--- config.mk ---
export PLATFORM = ihp-sg13g2
export DESIGN_NAME = fact_job_sequencer
export DESIGN_NICKNAME = d
export VERILOG_FILES = /design/src/rtl/fact_job_sequencer.sv
export SDC_FILE = /design/constraint.sdc
export NUM_CORES = 1
export LEC_CHECK = 0
export BUFFER_PORTS_ARGS = -buffer_cell sg13g2_buf_4
export CAP_MARGIN = 20
export CORE_ASPECT_RATIO = 1.5
export CORE_MARGIN = 20
export CORE_UTILIZATION = 40
export CTS_CLUSTER_SIZE = 5
export DETAILED_ROUTE_END_ITERATION = 6
export HOLD_SLACK_MARGIN = 0.06
export PLACE_DENSITY = 0.69
export REMOVE_ABC_BUFFERS = 1
export SLEW_MARGIN = 30
export SYNTH_ARGS = -nofsm -noshare
export SYNTH_HDL_FRONTEND = slang
export SYNTH_SLANG_ARGS = --single-unit
--- constraint.sdc ---
create_clock -name clk -period 1.8 [get_ports clk]
set_input_delay 0.09 -clock clk [delete_from_list [all_inputs] [get_ports clk]]
set_output_delay 0.09 -clock clk [all_outputs]
set_load 0.01 [all_outputs]
--- src/rtl/fact_job_sequencer.sv ---
// Bus-master sequencer that walks a table of operands through the factorial core
// and writes each 128-bit result back to memory as a high/low word pair.
module fact_job_sequencer #(
  parameter logic [15:0] FACT_BASE = 16'h7000,
  parameter int unsigned TIMEOUT   = 4096
) (
  input  logic        clk,
  input  logic        reset_n,
  input  logic        start,
  input  logic [15:0] src_base,
  input  logic [15:0] dst_base,
  input  logic [7:0]  count,
  output logic        busy,
  output logic        done,
  output logic        error,
  output logic        m_req,
  input  logic        m_grant,
  output logic        m_wr,
  output logic [15:0] m_addr,
  output logic [63:0] m_dout,
  input  logic [63:0] m_din,
  input  logic        f_interrupt
);

  localparam int unsigned TW = $clog2(TIMEOUT + 1);
  localparam logic [TW-1:0] TMO_LAST = TW'(TIMEOUT - 1);

  localparam logic [15:0] REG_OPSTART  = FACT_BASE + 16'h0000;
  localparam logic [15:0] REG_OPCLEAR  = FACT_BASE + 16'h0008;
  localparam logic [15:0] REG_INTREN   = FACT_BASE + 16'h0018;
  localparam logic [15:0] REG_OPERAND  = FACT_BASE + 16'h0020;
  localparam logic [15:0] REG_RESULT_H = FACT_BASE + 16'h0028;
  localparam logic [15:0] REG_RESULT_L = FACT_BASE + 16'h0030;

  typedef enum logic [4:0] {
    S_IDLE,
    S_GRANT,
    S_OP_RA,
    S_OP_RD,
    S_W_OPND,
    S_W_INTEN,
    S_W_START,
    S_WAIT_INT,
    S_RH_RA,
    S_RH_RD,
    S_RL_RA,
    S_RL_RD,
    S_W_RES_H,
    S_W_RES_L,
    S_W_CLR1,
    S_W_CLR0,
    S_NEXT,
    S_DONE,
    S_E_CLR1,
    S_E_CLR0
  } state_t;

  state_t        state_q, state_d;
  logic [15:0]   src_q, src_d;
  logic [15:0]   dst_q, dst_d;
  logic [7:0]    cnt_q, cnt_d;
  logic [7:0]    idx_q, idx_d;
  logic [TW-1:0] tmo_q, tmo_d;
  logic [63:0]   opnd_q, opnd_d;
  logic [63:0]   res_h_q, res_h_d;
  logic [63:0]   res_l_q, res_l_d;
  logic          error_q, error_d;

  logic [15:0] job_src;
  logic [15:0] job_dst;
  logic        last_job;
  logic        bus_ok;

  assign job_src  = src_q + {8'd0, idx_q};
  assign job_dst  = dst_q + {7'd0, idx_q, 1'b0};
  assign last_job = (({1'b0, idx_q} + 9'd1) == {1'b0, cnt_q});
  assign bus_ok   = m_req & m_grant;

  // Bus outputs are a pure decode of the current state and latched data, so they
  // stay stable for as long as the arbiter withholds the grant.
  always_comb begin
    m_req  = 1'b1;
    m_wr   = 1'b0;
    m_addr = 16'd0;
    m_dout = 64'd0;
    case (state_q)
      S_IDLE, S_DONE: m_req = 1'b0;
      S_OP_RA, S_OP_RD: m_addr = job_src;
      S_W_OPND: begin
        m_wr   = 1'b1;
        m_addr = REG_OPERAND;
        m_dout = opnd_q;
      end
      S_W_INTEN: begin
        m_wr   = 1'b1;
        m_addr = REG_INTREN;
        m_dout = 64'd1;
      end
      S_W_START: begin
        m_wr   = 1'b1;
        m_addr = REG_OPSTART;
        m_dout = 64'd1;
      end
      S_RH_RA, S_RH_RD: m_addr = REG_RESULT_H;
      S_RL_RA, S_RL_RD: m_addr = REG_RESULT_L;
      S_W_RES_H: begin
        m_wr   = 1'b1;
        m_addr = job_dst;
        m_dout = res_h_q;
      end
      S_W_RES_L: begin
        m_wr   = 1'b1;
        m_addr = job_dst + 16'd1;
        m_dout = res_l_q;
      end
      S_W_CLR1, S_E_CLR1: begin
        m_wr   = 1'b1;
        m_addr = REG_OPCLEAR;
        m_dout = 64'd1;
      end
      S_W_CLR0, S_E_CLR0: begin
        m_wr   = 1'b1;
        m_addr = REG_OPCLEAR;
        m_dout = 64'd0;
      end
      default: ;
    endcase
  end

  // An empty batch reaches DONE with cnt_q == 0 and reports busy for that cycle.
  assign busy  = (state_q != S_IDLE) && !((state_q == S_DONE) && (cnt_q != 8'd0));
  assign done  = (state_q == S_DONE);
  assign error = error_q;

  always_comb begin
    state_d = state_q;
    src_d   = src_q;
    dst_d   = dst_q;
    cnt_d   = cnt_q;
    idx_d   = idx_q;
    tmo_d   = tmo_q;
    opnd_d  = opnd_q;
    res_h_d = res_h_q;
    res_l_d = res_l_q;
    error_d = error_q;
    case (state_q)
      S_IDLE: begin
        if (start) begin
          src_d   = src_base;
          dst_d   = dst_base;
          cnt_d   = count;
          idx_d   = 8'd0;
          error_d = 1'b0;
          state_d = (count == 8'd0) ? S_DONE : S_GRANT;
        end
      end
      S_GRANT:   if (bus_ok) state_d = S_OP_RA;
      S_OP_RA:   if (bus_ok) state_d = S_OP_RD;
      S_OP_RD: begin
        if (bus_ok) begin
          opnd_d  = m_din;
          state_d = S_W_OPND;
        end
      end
      S_W_OPND:  if (bus_ok) state_d = S_W_INTEN;
      S_W_INTEN: if (bus_ok) state_d = S_W_START;
      S_W_START: begin
        if (bus_ok) begin
          tmo_d   = '0;
          state_d = S_WAIT_INT;
        end
      end
      S_WAIT_INT: begin
        if (f_interrupt) begin
          state_d = S_RH_RA;
        end else if (tmo_q == TMO_LAST) begin
          state_d = S_E_CLR1;
        end else begin
          tmo_d = tmo_q + 1'b1;
        end
      end
      S_RH_RA:   if (bus_ok) state_d = S_RH_RD;
      S_RH_RD: begin
        if (bus_ok) begin
          res_h_d = m_din;
          state_d = S_RL_RA;
        end
      end
      S_RL_RA:   if (bus_ok) state_d = S_RL_RD;
      S_RL_RD: begin
        if (bus_ok) begin
          res_l_d = m_din;
          state_d = S_W_RES_H;
        end
      end
      S_W_RES_H: if (bus_ok) state_d = S_W_RES_L;
      S_W_RES_L: if (bus_ok) state_d = S_W_CLR1;
      S_W_CLR1:  if (bus_ok) state_d = S_W_CLR0;
      S_W_CLR0:  if (bus_ok) state_d = S_NEXT;
      S_NEXT: begin
        if (last_job) begin
          state_d = S_DONE;
        end else begin
          idx_d   = idx_q + 8'd1;
          state_d = S_OP_RA;
        end
      end
      S_DONE:    state_d = S_IDLE;
      S_E_CLR1:  if (bus_ok) state_d = S_E_CLR0;
      S_E_CLR0: begin
        if (bus_ok) begin
          error_d = 1'b1;
          state_d = S_IDLE;
        end
      end
      default:   state_d = S_IDLE;
    endcase
  end

  always_ff @(posedge clk or negedge reset_n) begin
    if (!reset_n) begin
      state_q <= S_IDLE;
      src_q   <= 16'd0;
      dst_q   <= 16'd0;
      cnt_q   <= 8'd0;
      idx_q   <= 8'd0;
      tmo_q   <= '0;
      opnd_q  <= 64'd0;
      res_h_q <= 64'd0;
      res_l_q <= 64'd0;
      error_q <= 1'b0;
    end else begin
      state_q <= state_d;
      src_q   <= src_d;
      dst_q   <= dst_d;
      cnt_q   <= cnt_d;
      idx_q   <= idx_d;
      tmo_q   <= tmo_d;
      opnd_q  <= opnd_d;
      res_h_q <= res_h_d;
      res_l_q <= res_l_d;
      error_q <= error_d;
    end
  end

endmodule
After elaboration in Yosys (flattened, before gate mapping) --
Index checks and enable logic that the tools add are counted.
Word-level totals: flip-flop bits (word level) 259, bits in latches 0, bits in writable memories 0, memory bits (read-only) 0, input port bits 109, output and inout bits 85, memories kept 0
Cells by class: add/subtract/negate cells 6, multiply operators 0, divide/modulo/power cells 0, order comparisons 0, equal/unequal tests 42, shifts and indexed selects 0, muxes and demuxes 36, bitwise gates (word level) 1, reduce and logical (&&, ||, !) cells 25
Operators by type and width (number):
- $pmux 64 s4 | 1
- $pmux 16 s9 | 1
- $mux 5 | 21
- $pmux 5 s19 | 1
- $eq 5x4->1 const B | 8
- $ne 2x2->1 const B | 20
- $mux 13 | 3
- $pmux 13 s2 | 1
- $eq 5x3->1 const B | 4
- $eq 5x5->1 const B | 4
- $reduce_and 18->1 | 1
- $add 16x1->16 const B | 1
- $add 16x8->16 | 1
- $add 16x9->16 | 1
- $mux 8 | 2
- $pmux 8 s2 | 1
- $add 13x1->13 const B | 1
- $eq 13x12->1 const B | 1
- $eq 5x2->1 const B | 2
- $add 8x1->9 const B | 1
- $eq 9x8->1 | 1
- $reduce_or 9->1 | 1
- $add 8x1->8 const B | 1
- $logic_not 8->1 | 1
- other kinds (16) | 30

Logic depth before layout (Yosys ltp) --
Gate-level depths: netlist of run 1.
depth in word-level cells 6, depth in mapped cells 15, mapped depth without buffers 10

Least setup slack after synthesis of run 1 --
Ideal clock, no wire load.
path kind register to register, start point register tmo_q[0], end point register state_q[2], setup time 0.128 ns, arrival 1.561 ns, required time 1.672 ns, path slack 0.110 ns, cell stages (with the launch flop) 13, period minus slack after synthesis 1.690 ns, cells stage by stage dfrbpq_1 -> buf_8 -> and4_2 -> and2_2 -> and3_2 -> and4_1 -> buf_8 -> nand3_1 -> o21ai_1 -> nand2b_2 -> buf_8 -> or2_1 -> o21ai_1
On the way: longest elaborated chain between the ends 3
RTL lines:
- start: declaration | line 63 | logic [TW-1:0] tmo_q, tmo_d;
- start signal: assignment | line 238 | tmo_q <= tmo_d;
- $eq 13x12->1 | line 176 | end else if (tmo_q == TMO_LAST) begin
- $ne 3x3->1 (no source line)
- $reduce_and 18->1 (no source line)
- end signal: assignment | line 233 | state_q <= state_d;
- end: declaration | line 58 | state_t state_q, state_d;
No other way between the ends. A chain may end at the register's enable or synchronous reset.

Worst setup path in the final report of run 1 --
start point register dst_q[8], end point output m_addr[11]
On the way: longest elaborated chain between the ends 3
RTL lines:
- start: declaration | line 60 | logic [15:0] dst_q, dst_d;
- start signal: assignment | line 235 | dst_q <= dst_d;
- $add 16x9->16 * | line 75 | assign job_dst = dst_q + {7'd0, idx_q, 1'b0};
- $add 16x1->16 | line 113 | m_addr = job_dst + 16'd1;
- $pmux 16 s9 * | line 86 | case (state_q)
- end: declaration | line 19 | output logic [15:0] m_addr,
Every way passes the cells marked *; elsewhere a longest branch is shown, timed or not.

==> run summary, run 1 <==
The run finished, with violations left. The checks that failed: negative setup slack. The count of cell types in the netlist is 39, and the register area share after synthesis is 51.8%. The filler cells instantiated in the layout total 3031. The pin count of the biggest net entering global routing is 9, and the post-detailed-route count of antenna-violating nets is 0. The later pin in the worst-skew pair is clocked with a latency of 0.28 ns. Counting I/O delays and the setup requirement, the final critical path takes 2.19 ns. Counting every instance in the synthesized netlist gives 1374.

Setup repair after global routing could not meet its margin everywhere. The run gives 3 as the maximum clock insertion buffer count. In this run the worst hold path is classified as input port to async pin. The worst setup path is of the flop to primary output kind. For the I/O pin total, the log shows 194.

For the cell area after layout, the log shows 0.0338 mm2. The area added between synthesis and finish was 38.3%. The worst setup path is launched from a flop. The static leakage was 1980 nW. The least setup slack across all paths after layout came out at -0.391 ns. For the number of endpoints with negative hold slack in the final report, the log shows 0. Setup violations remaining at the end of the flow were counted as 14. The tools report the number of clock sinks as 259. Across the run, the number of max-cap violations was 0. The number of antenna diodes in the final layout is 0. The tools report the launching point of the worst reg2reg path as idx_q[1]. The wire-length estimate of the detail-placed layout is 42.6 mm. IR analysis of the VDD net gives a maximum drop of 0.0131 V. Initial antenna violation count: 0. The count of synthesis-stage warnings from yosys was 1. TritonCTS built the clock tree. The root buffer cell chosen for the clock tree is sg13g2_buf_16.

The run gives 61 as the number of buffers added by the clock tree synthesis step. The number of pins exceeding their max-slew limit in the final report was 0; the first-pass iteration count of the detailed router was 5. STA puts the critical path data arrival time at 2.10 ns.

In the routed layout, each cell is associated on average with a via count of 6.41. For the worst relative slew slack, the log shows 87.5%. The register clock-pin slew on the reported worst setup and hold paths came out at 0.02 ns.

After synthesis the cells add up to 0.0245 mm2. For this block, the initial DRC count from the detailed router was 988. Across the placement rows, the number of tap cells is 0. The average instance in the mapped netlist occupies 17.8 um2. For the placeable core region, the log shows 0.0602 mm2.

Tracing the worst setup path back leads to its startpoint at dst_q[8]. Area of the die: 0.0830 mm2. The layout net count came out at 2028.

The routed design has 57.6 mm of wire. The run gives 87.9 mm as the first-pass GRT wire length. The run gives 0.153 ns as the worst hold slack. Cells with a size suffix above 1 make up 21.4% of the layout. The die is 343 um tall.

At the pin with the least slew margin, the transition time is 0.313 ns. Summing all placed instances gives a cell area of 0.0284 mm2. The detailed router placed 12300 vias in this run. In the synthesized netlist the dominant register cell turns out to be sg13g2_dfrbpq_1. Along the worst path, the maximum fanout reaches 6. The tools report the starting density of the core as 40.7%. For the number of global-route vias before repair, the log shows 12400.

The worst setup path is captured at a primary output. The portion of the clock cycle consumed by the worst path in the final layout works out to 122%. The synthesized flop and latch total is 259, and the worst-case setup slack after placement is -0.0743 ns. The logs give 0 for the number of DRC violations after detailed routing and 3 for the maximum level of the CTS H-tree.

Setup skew after layout: 0.00696 ns. Port buffering added 193 buffers. Derived from the worst setup path, the maximum achievable clock frequency is 456 MHz. The logs give 79 for the cell row count and 1.71 ns for the data required time of the critical path. The overall global routing resource usage was 9.03%; the final routed wire length divided by cell count was 30.0 um. The max-fanout violation count was 0. The global placement routability congestion is 0.542. The horizontal die dimension is 242 um, and the leftover overflow at the end of global routing is 0.

In this run the power density over the cells is 731 mW/mm2.
-- worst max-delay path, cell delays in order, from the launching register on --
cell,delay (ns)
sg13g2_dfrbpq_1,0.20
sg13g2_xnor2_1,0.27
sg13g2_a21oi_1,0.12
sg13g2_nand2b_1,0.12
sg13g2_or4_1,0.17
sg13g2_nand3b_1,0.17
sg13g2_a21oi_2,0.12
sg13g2_buf_2,0.13
sg13g2_buf_1,0.08
sg13g2_o21ai_1,0.06
sg13g2_a221oi_1,0.15
sg13g2_a21o_1,0.14
sg13g2_buf_8,0.09
-- logic make-up after synthesis --
group / after synthesis / synth area share [%]
simple gates: 337 / 12.0
flops: 259 / 51.8
buf+inv: 200 / 6.30
mux: 174 / 12.9
xor+xnor: 45 / 2.67
compound gates: 359 / 14.3
-- routing by layer --
layer	wire length [um]	up-vias	track usage (%)
Metal1	-	6095	-
Metal2	32000	5786	24.5
Metal3	23300	432	12.7
Metal4	2320	6	0.157
Metal5	12	-	0
-- power breakdown --
part / internal (W) / switching (W)
clock network: 0.00523 / 0.00208
logic: 0.00299 / 0.00282
registers: 0.0107 / 0.000880
total: 0.0190 / 0.00578
-- placed cells by master (no fill, tap or decap), types with 4 or more instances in the layout --
master / synthesis / routed
sg13g2_a21oi_2: 3 / 10
sg13g2_xnor2_1: 34 / 34
sg13g2_a221oi_1: 4 / 4
sg13g2_nand4_1: 9 / 9
sg13g2_buf_4: 2 / 206
sg13g2_inv_1: 83 / 82
sg13g2_or3_1: 6 / 5
sg13g2_nor2b_1: 12 / 11
sg13g2_a22oi_1: 82 / 82
sg13g2_a21oi_1: 44 / 37
sg13g2_nand2_1: 118 / 110
sg13g2_a21o_1: 13 / 13
sg13g2_nand2_2: 2 / 10
sg13g2_nor2_2: 1 / 8
sg13g2_dlygate4sd3_1: 0 / 106
sg13g2_and3_1: 6 / 6
sg13g2_nand2b_2: 1 / 4
sg13g2_nor4_2: 1 / 4
sg13g2_dfrbpq_2: 0 / 14
sg13g2_buf_8: 12 / 23
sg13g2_mux2_1: 174 / 174
sg13g2_nand3b_1: 10 / 10
sg13g2_nor3_2: 3 / 11
sg13g2_nor3_1: 21 / 13
sg13g2_and2_1: 19 / 17
sg13g2_nand3_1: 36 / 36
sg13g2_or2_1: 10 / 10
sg13g2_xor2_1: 11 / 11
sg13g2_buf_16: 0 / 65
sg13g2_buf_1: 86 / 219
sg13g2_o21ai_1: 212 / 212
sg13g2_nand2b_1: 12 / 9
sg13g2_dfrbpq_1: 259 / 245
sg13g2_nor4_1: 8 / 5
sg13g2_buf_2: 17 / 45
sg13g2_nor2_1: 54 / 47
-- layout make-up --
class	count	area (um2)	share of cell area [%]
Clock buffer	65	2950	8.71
Timing Repair Buffer	599	7260	21.5
Clock inverter	1	5.44	0.0161
Multi-Input combinational cell	915	10500	30.9
Inverter	83	455	1.35
Sequential cell	259	12700	37.6
-- cell usage after synthesis (11+ instances only) --
cell | count | area [um2]
sg13g2_mux2_1 | 174 | 3160
sg13g2_xnor2_1 | 34 | 494
sg13g2_buf_2 | 17 | 154
sg13g2_a21oi_1 | 44 | 399
sg13g2_a21o_1 | 13 | 165
sg13g2_inv_1 | 83 | 452
sg13g2_nand2_1 | 118 | 856
sg13g2_nor2_1 | 54 | 392
sg13g2_and2_1 | 19 | 172
sg13g2_o21ai_1 | 212 | 1920
sg13g2_buf_1 | 86 | 624
sg13g2_nor3_1 | 21 | 191
sg13g2_xor2_1 | 11 | 160
sg13g2_buf_8 | 12 | 283
sg13g2_nand3_1 | 36 | 327
sg13g2_nor2b_1 | 12 | 109
sg13g2_a22oi_1 | 82 | 890
sg13g2_nand2b_1 | 12 | 109
sg13g2_dfrbpq_1 | 259 | 12700
-- worst paths after layout --
kind                                    end  slack [ns]  cells after the start
worst min-delay path            res_h_q[11]        0.15                      2
max in group asynchronous       res_h_q[54]        1.11                      5
worst max register to register     idx_q[1]       -0.03                     14
worst min register to register  res_l_q[41]        0.30                      2
worst max-delay path             m_addr[11]       -0.39                     12
min in group clk                   cnt_q[2]        0.21                      4
-- state kept, by name (all words and copies together), names as in the netlist --
signal and cells:
res_l_q 64, src_q 16, res_h_q 64, opnd_q 64, error 1, dst_q 16
cnt_q 8, state_q 5, idx_q 8, tmo_q 13
-- metrics by stage --
step | power (W) | std cells | utilization [%] | setup TNS, ns
CTS | 0.0246 | 1897 | 55.5 | -2.82
global route | 0.0257 | 1922 | 56.2 | -6.01
floorplan | 0.0148 | 1257 | - | -479.14
global placement | 0.0167 | 1705 | 47.1 | -0.276
detailed placement | 0.0169 | 1705 | 47.1 | -0.185
finish | 0.0247 | 1922 | 56.2 | -3.08
-- timing repair --
item | CTS | global route
hold endpoints to repair | 234 | 0
hold buffers | 106 | 0
endpoints found under the setup margin | 87 | 100
gates resized for setup | 45 | 57
pin swaps | 39 | 49
setup buffers | 21 | 26
(Power assumes the default switching activity.)
==> inputs of run 2 (changes only) <==
Settings changed: TNS_END_PERCENT from default to 30.
==> run summary, run 2 (same netlist as run 1, synthesis figures left out) <==
The tools report the CTS root buffer as sg13g2_buf_16. For this run, the detailed router's first-pass iteration total came to 5. The logs give 0.542 for the global placement routability congestion and 9 for the pin count of the biggest net entering global routing. The later-pin clock latency in the skew report was 0.28 ns. The number of pins exceeding their max-slew limit in the final report is 0.

The final reports fail on negative setup slack. Setup repair after global routing could not meet its margin everywhere. Across the run, the number of max-cap violations was 0.

The floorplan has 79 rows. At the end of the flow the core is filled with cells to 56.1%. Fraction of Metal2 tracks used by global routing: 24.4%. The area growth from synthesis to layout is 37.9%. The run gives 0.0130 V as the peak supply drop. The signal on the critical path passes through a22oi_1 -> nor3_2 -> a21oi_2 -> buf_2 -> nor3_2 -> nor4_2 -> or3_1 -> a21oi_2 -> buf_2 -> buf_8 -> o21ai_1 -> a22oi_1 -> o21ai_1 -> buf_4.

Among cell families on the critical path, the largest total delay comes from compound AO/OA/AOI/OAI gates. The path depth of the worst reg2reg path is 14, and the number of buffers and inverters on the critical path is 4. Once the floorplan was initialized, standard cells occupied 40.7% of the core. Cells with a size suffix above 1 make up 21.1% of the layout.

The number of endpoints with negative hold slack in the final report was 0. The most common cell after layout, fill and taps aside is sg13g2_dfrbpq_1. The floorplan step defined a core boundary enclosing 0.0602 mm2. The die is 242 um wide.

The tools report the routing usage on Metal3 as 12.7%. The layout has 3039 filler cells. For this run, global-route usage on Metal4 was measured as 0.157%.

The flow inserted 0 tap cells. Setup violations remaining at the end of the flow were counted as 12. The non-filler instance count after layout came out at 1919.

The number of cells on the critical path works out to 14. In this run the critical register-to-register path is launched from idx_q[1]. The worst setup path is launched from a flop.

The minimum clock period came out at 2.20 ns. After detailed routing, the number of vias per cell comes to 6.40. The layout net count is 2025. The endpoint of the worst-slack reg-to-reg timing path is idx_q[1]. The fmax was 455 MHz; the number of design-rule violations left by the first detailed-router iteration was 842. The post-detailed-route count of antenna-violating nets was 0; the overall power after layout was 0.0247 W. The max-fanout violation count is 0, and the arrival time at the worst endpoint is 2.11 ns. The static leakage was 1980 nW; the least setup slack across all paths after layout was -0.397 ns.

In this run the worst path has a maximum fanout of 5. The global routing's busiest layer was Metal2. Maximum clock insertion buffer count: 3. The die covers 0.0830 mm2. The total length of routed wires is 57.6 mm. The number of port buffers works out to 193.

Initial antenna violation count: 0. Startpoint-to-endpoint class of the critical path: flop to primary output. The number of buffers added by the clock tree synthesis step was 61; the final routed wire length divided by cell count was 30.0 um.

For this run, the slowest stage of the critical path takes 0.19 ns. The die is 343 um tall. For flop-to-flop paths, the worst setup slack is -0.02 ns.

The run gives 9.00% as the overall global routing resource usage. The total overflow left after global routing is 0. After clock tree synthesis, the clock-pin slew on the worst setup and hold paths is 0.02 ns. In the layout the commonest cells are sg13g2_dfrbpq_1 (245), sg13g2_buf_1 (218), sg13g2_o21ai_1 (212). The HPWL after detailed placement is 42.6 mm.

Once placement completed, the tool counted placed cells totaling 1705. The run gives 0 as the diode insertion count for antenna repair. For the data required time of the critical path, the log shows 1.71 ns. The run finished, with violations left. The power density normalized to cell area was 730 mW/mm2.

The setup skew after layout is 0.00678 ns. The largest registers in the layout are opnd_q (64), res_h_q (64), res_l_q (64). Among all stages on the critical path, the largest delay is contributed by sg13g2_dfrbpq_1. The total Metal4 wirelength after detailed routing is 2.60 mm, and the number of DRC violations after detailed routing is 0.

The length of routed wiring on Metal2 was 31.7 mm; the number of clock sinks was 259. The portion of the clock cycle consumed by the worst path in the final layout is 122%, and the slew at the pin closest to its max-slew limit is 0.320 ns. In this run the worst hold path is classified as input port to async pin.

During I/O placement, the number of pins put on the boundary was 194. For the total via count in the routed design, the log shows 12300. TritonCTS built the clock tree. The run gives 0.0338 mm2 as the cell area after layout.

The H-tree was split into 3 levels. Detailed routing placed a total of 23.3 mm of wire on Metal3. Headroom to the max-slew limit came out at 87.2%. Cell area after placement: 0.0284 mm2. The worst setup path is captured at a primary output.

First-pass GRT wire length: 87.7 mm. For the number of global-route vias before repair, the log shows 12300.
==> run 2: changes by cell type in the layout (fill, tap and decap cells not counted), moves of 2 or more <==
cell | previous run | this run
sg13g2_nor2_2 | 8 | 6
sg13g2_nand2_1 | 110 | 112
sg13g2_nand2_2 | 10 | 8
sg13g2_buf_8 | 23 | 19
sg13g2_nor2_1 | 47 | 49
sg13g2_buf_4 | 206 | 208
==> run 2: area by class of cell <==
type	count	area [um2]	share of cell area (%)
Clock buffer	65	2950	8.73
Timing Repair Buffer	596	7190	21.3
Inverter	83	459	1.36
Clock inverter	1	5.44	0.0161
Multi-Input combinational cell	915	10400	30.9
Sequential cell	259	12700	37.7
==> run 2: where the power goes <==
part / switching (W) / internal [W] / total (W)
registers: 0.000882 / 0.0107 / 0.0116
logic: 0.00279 / 0.00294 / 0.00572
clock network: 0.00208 / 0.00523 / 0.00731
==> run 2: what timing repair did <==
action	CTS	global route
gates cloned	0	0
pin swaps	33	49
hold buffers	106	0
resized for setup	33	59
setup endpoints to repair	87	100
endpoints found under the hold margin	234	0
setup buffers	17	28
==> run 2: worst max-delay path by stage <==
stage	start	endpoint	slack, ns
final	dst_q[1]	m_addr[15]	-0.40
after global routing	dst_q[1]	m_addr[15]	-0.57
after CTS	idx_q[1]	m_addr[15]	-0.32
after detailed placement	idx_q[2]	m_addr[12]	-0.07
after global placement	idx_q[1]	m_addr[12]	-0.05
after floorplan	state_q[1]	opnd_q[0]	-2.55
==> run 2: routing by layer <==
| layer | vias to the layer above | part of all wire [%] |
|---|---|---|
| Metal5 | - | 0.026 |
| Metal3 | 438 | 40 |
| Metal2 | 5757 | 55 |
| Metal4 | 6 | 4.5 |
| Metal1 | 6084 | - |
==> run 2: worst register-to-register path, stage by stage (launching register included) <==
cell and delay (ns):
sg13g2_dfrbpq_2 0.19, sg13g2_buf_1 0.08, sg13g2_buf_2 0.10, sg13g2_buf_2 0.09
sg13g2_buf_8 0.08, sg13g2_and4_1 0.19, sg13g2_nand2_1 0.13, sg13g2_xor2_1 0.13
sg13g2_a21oi_1 0.10, sg13g2_a21oi_1 0.05, sg13g2_and3_1 0.11, sg13g2_or2_1 0.11
sg13g2_and2_2 0.14, sg13g2_o21ai_1 0.12, sg13g2_o21ai_1 0.08
==> run 2: metrics by stage <==
step,hold slack (ns),worst slack [ns],TNS (ns)
after floorplan,0.186,-2.55,-479.14
after detailed placement,0.260,-0.0743,-0.185
final,0.143,-0.397,-3.15
after CTS,0.111,-0.322,-2.88
after global placement,0.257,-0.0497,-0.276
after global routing,0.121,-0.567,-6.24
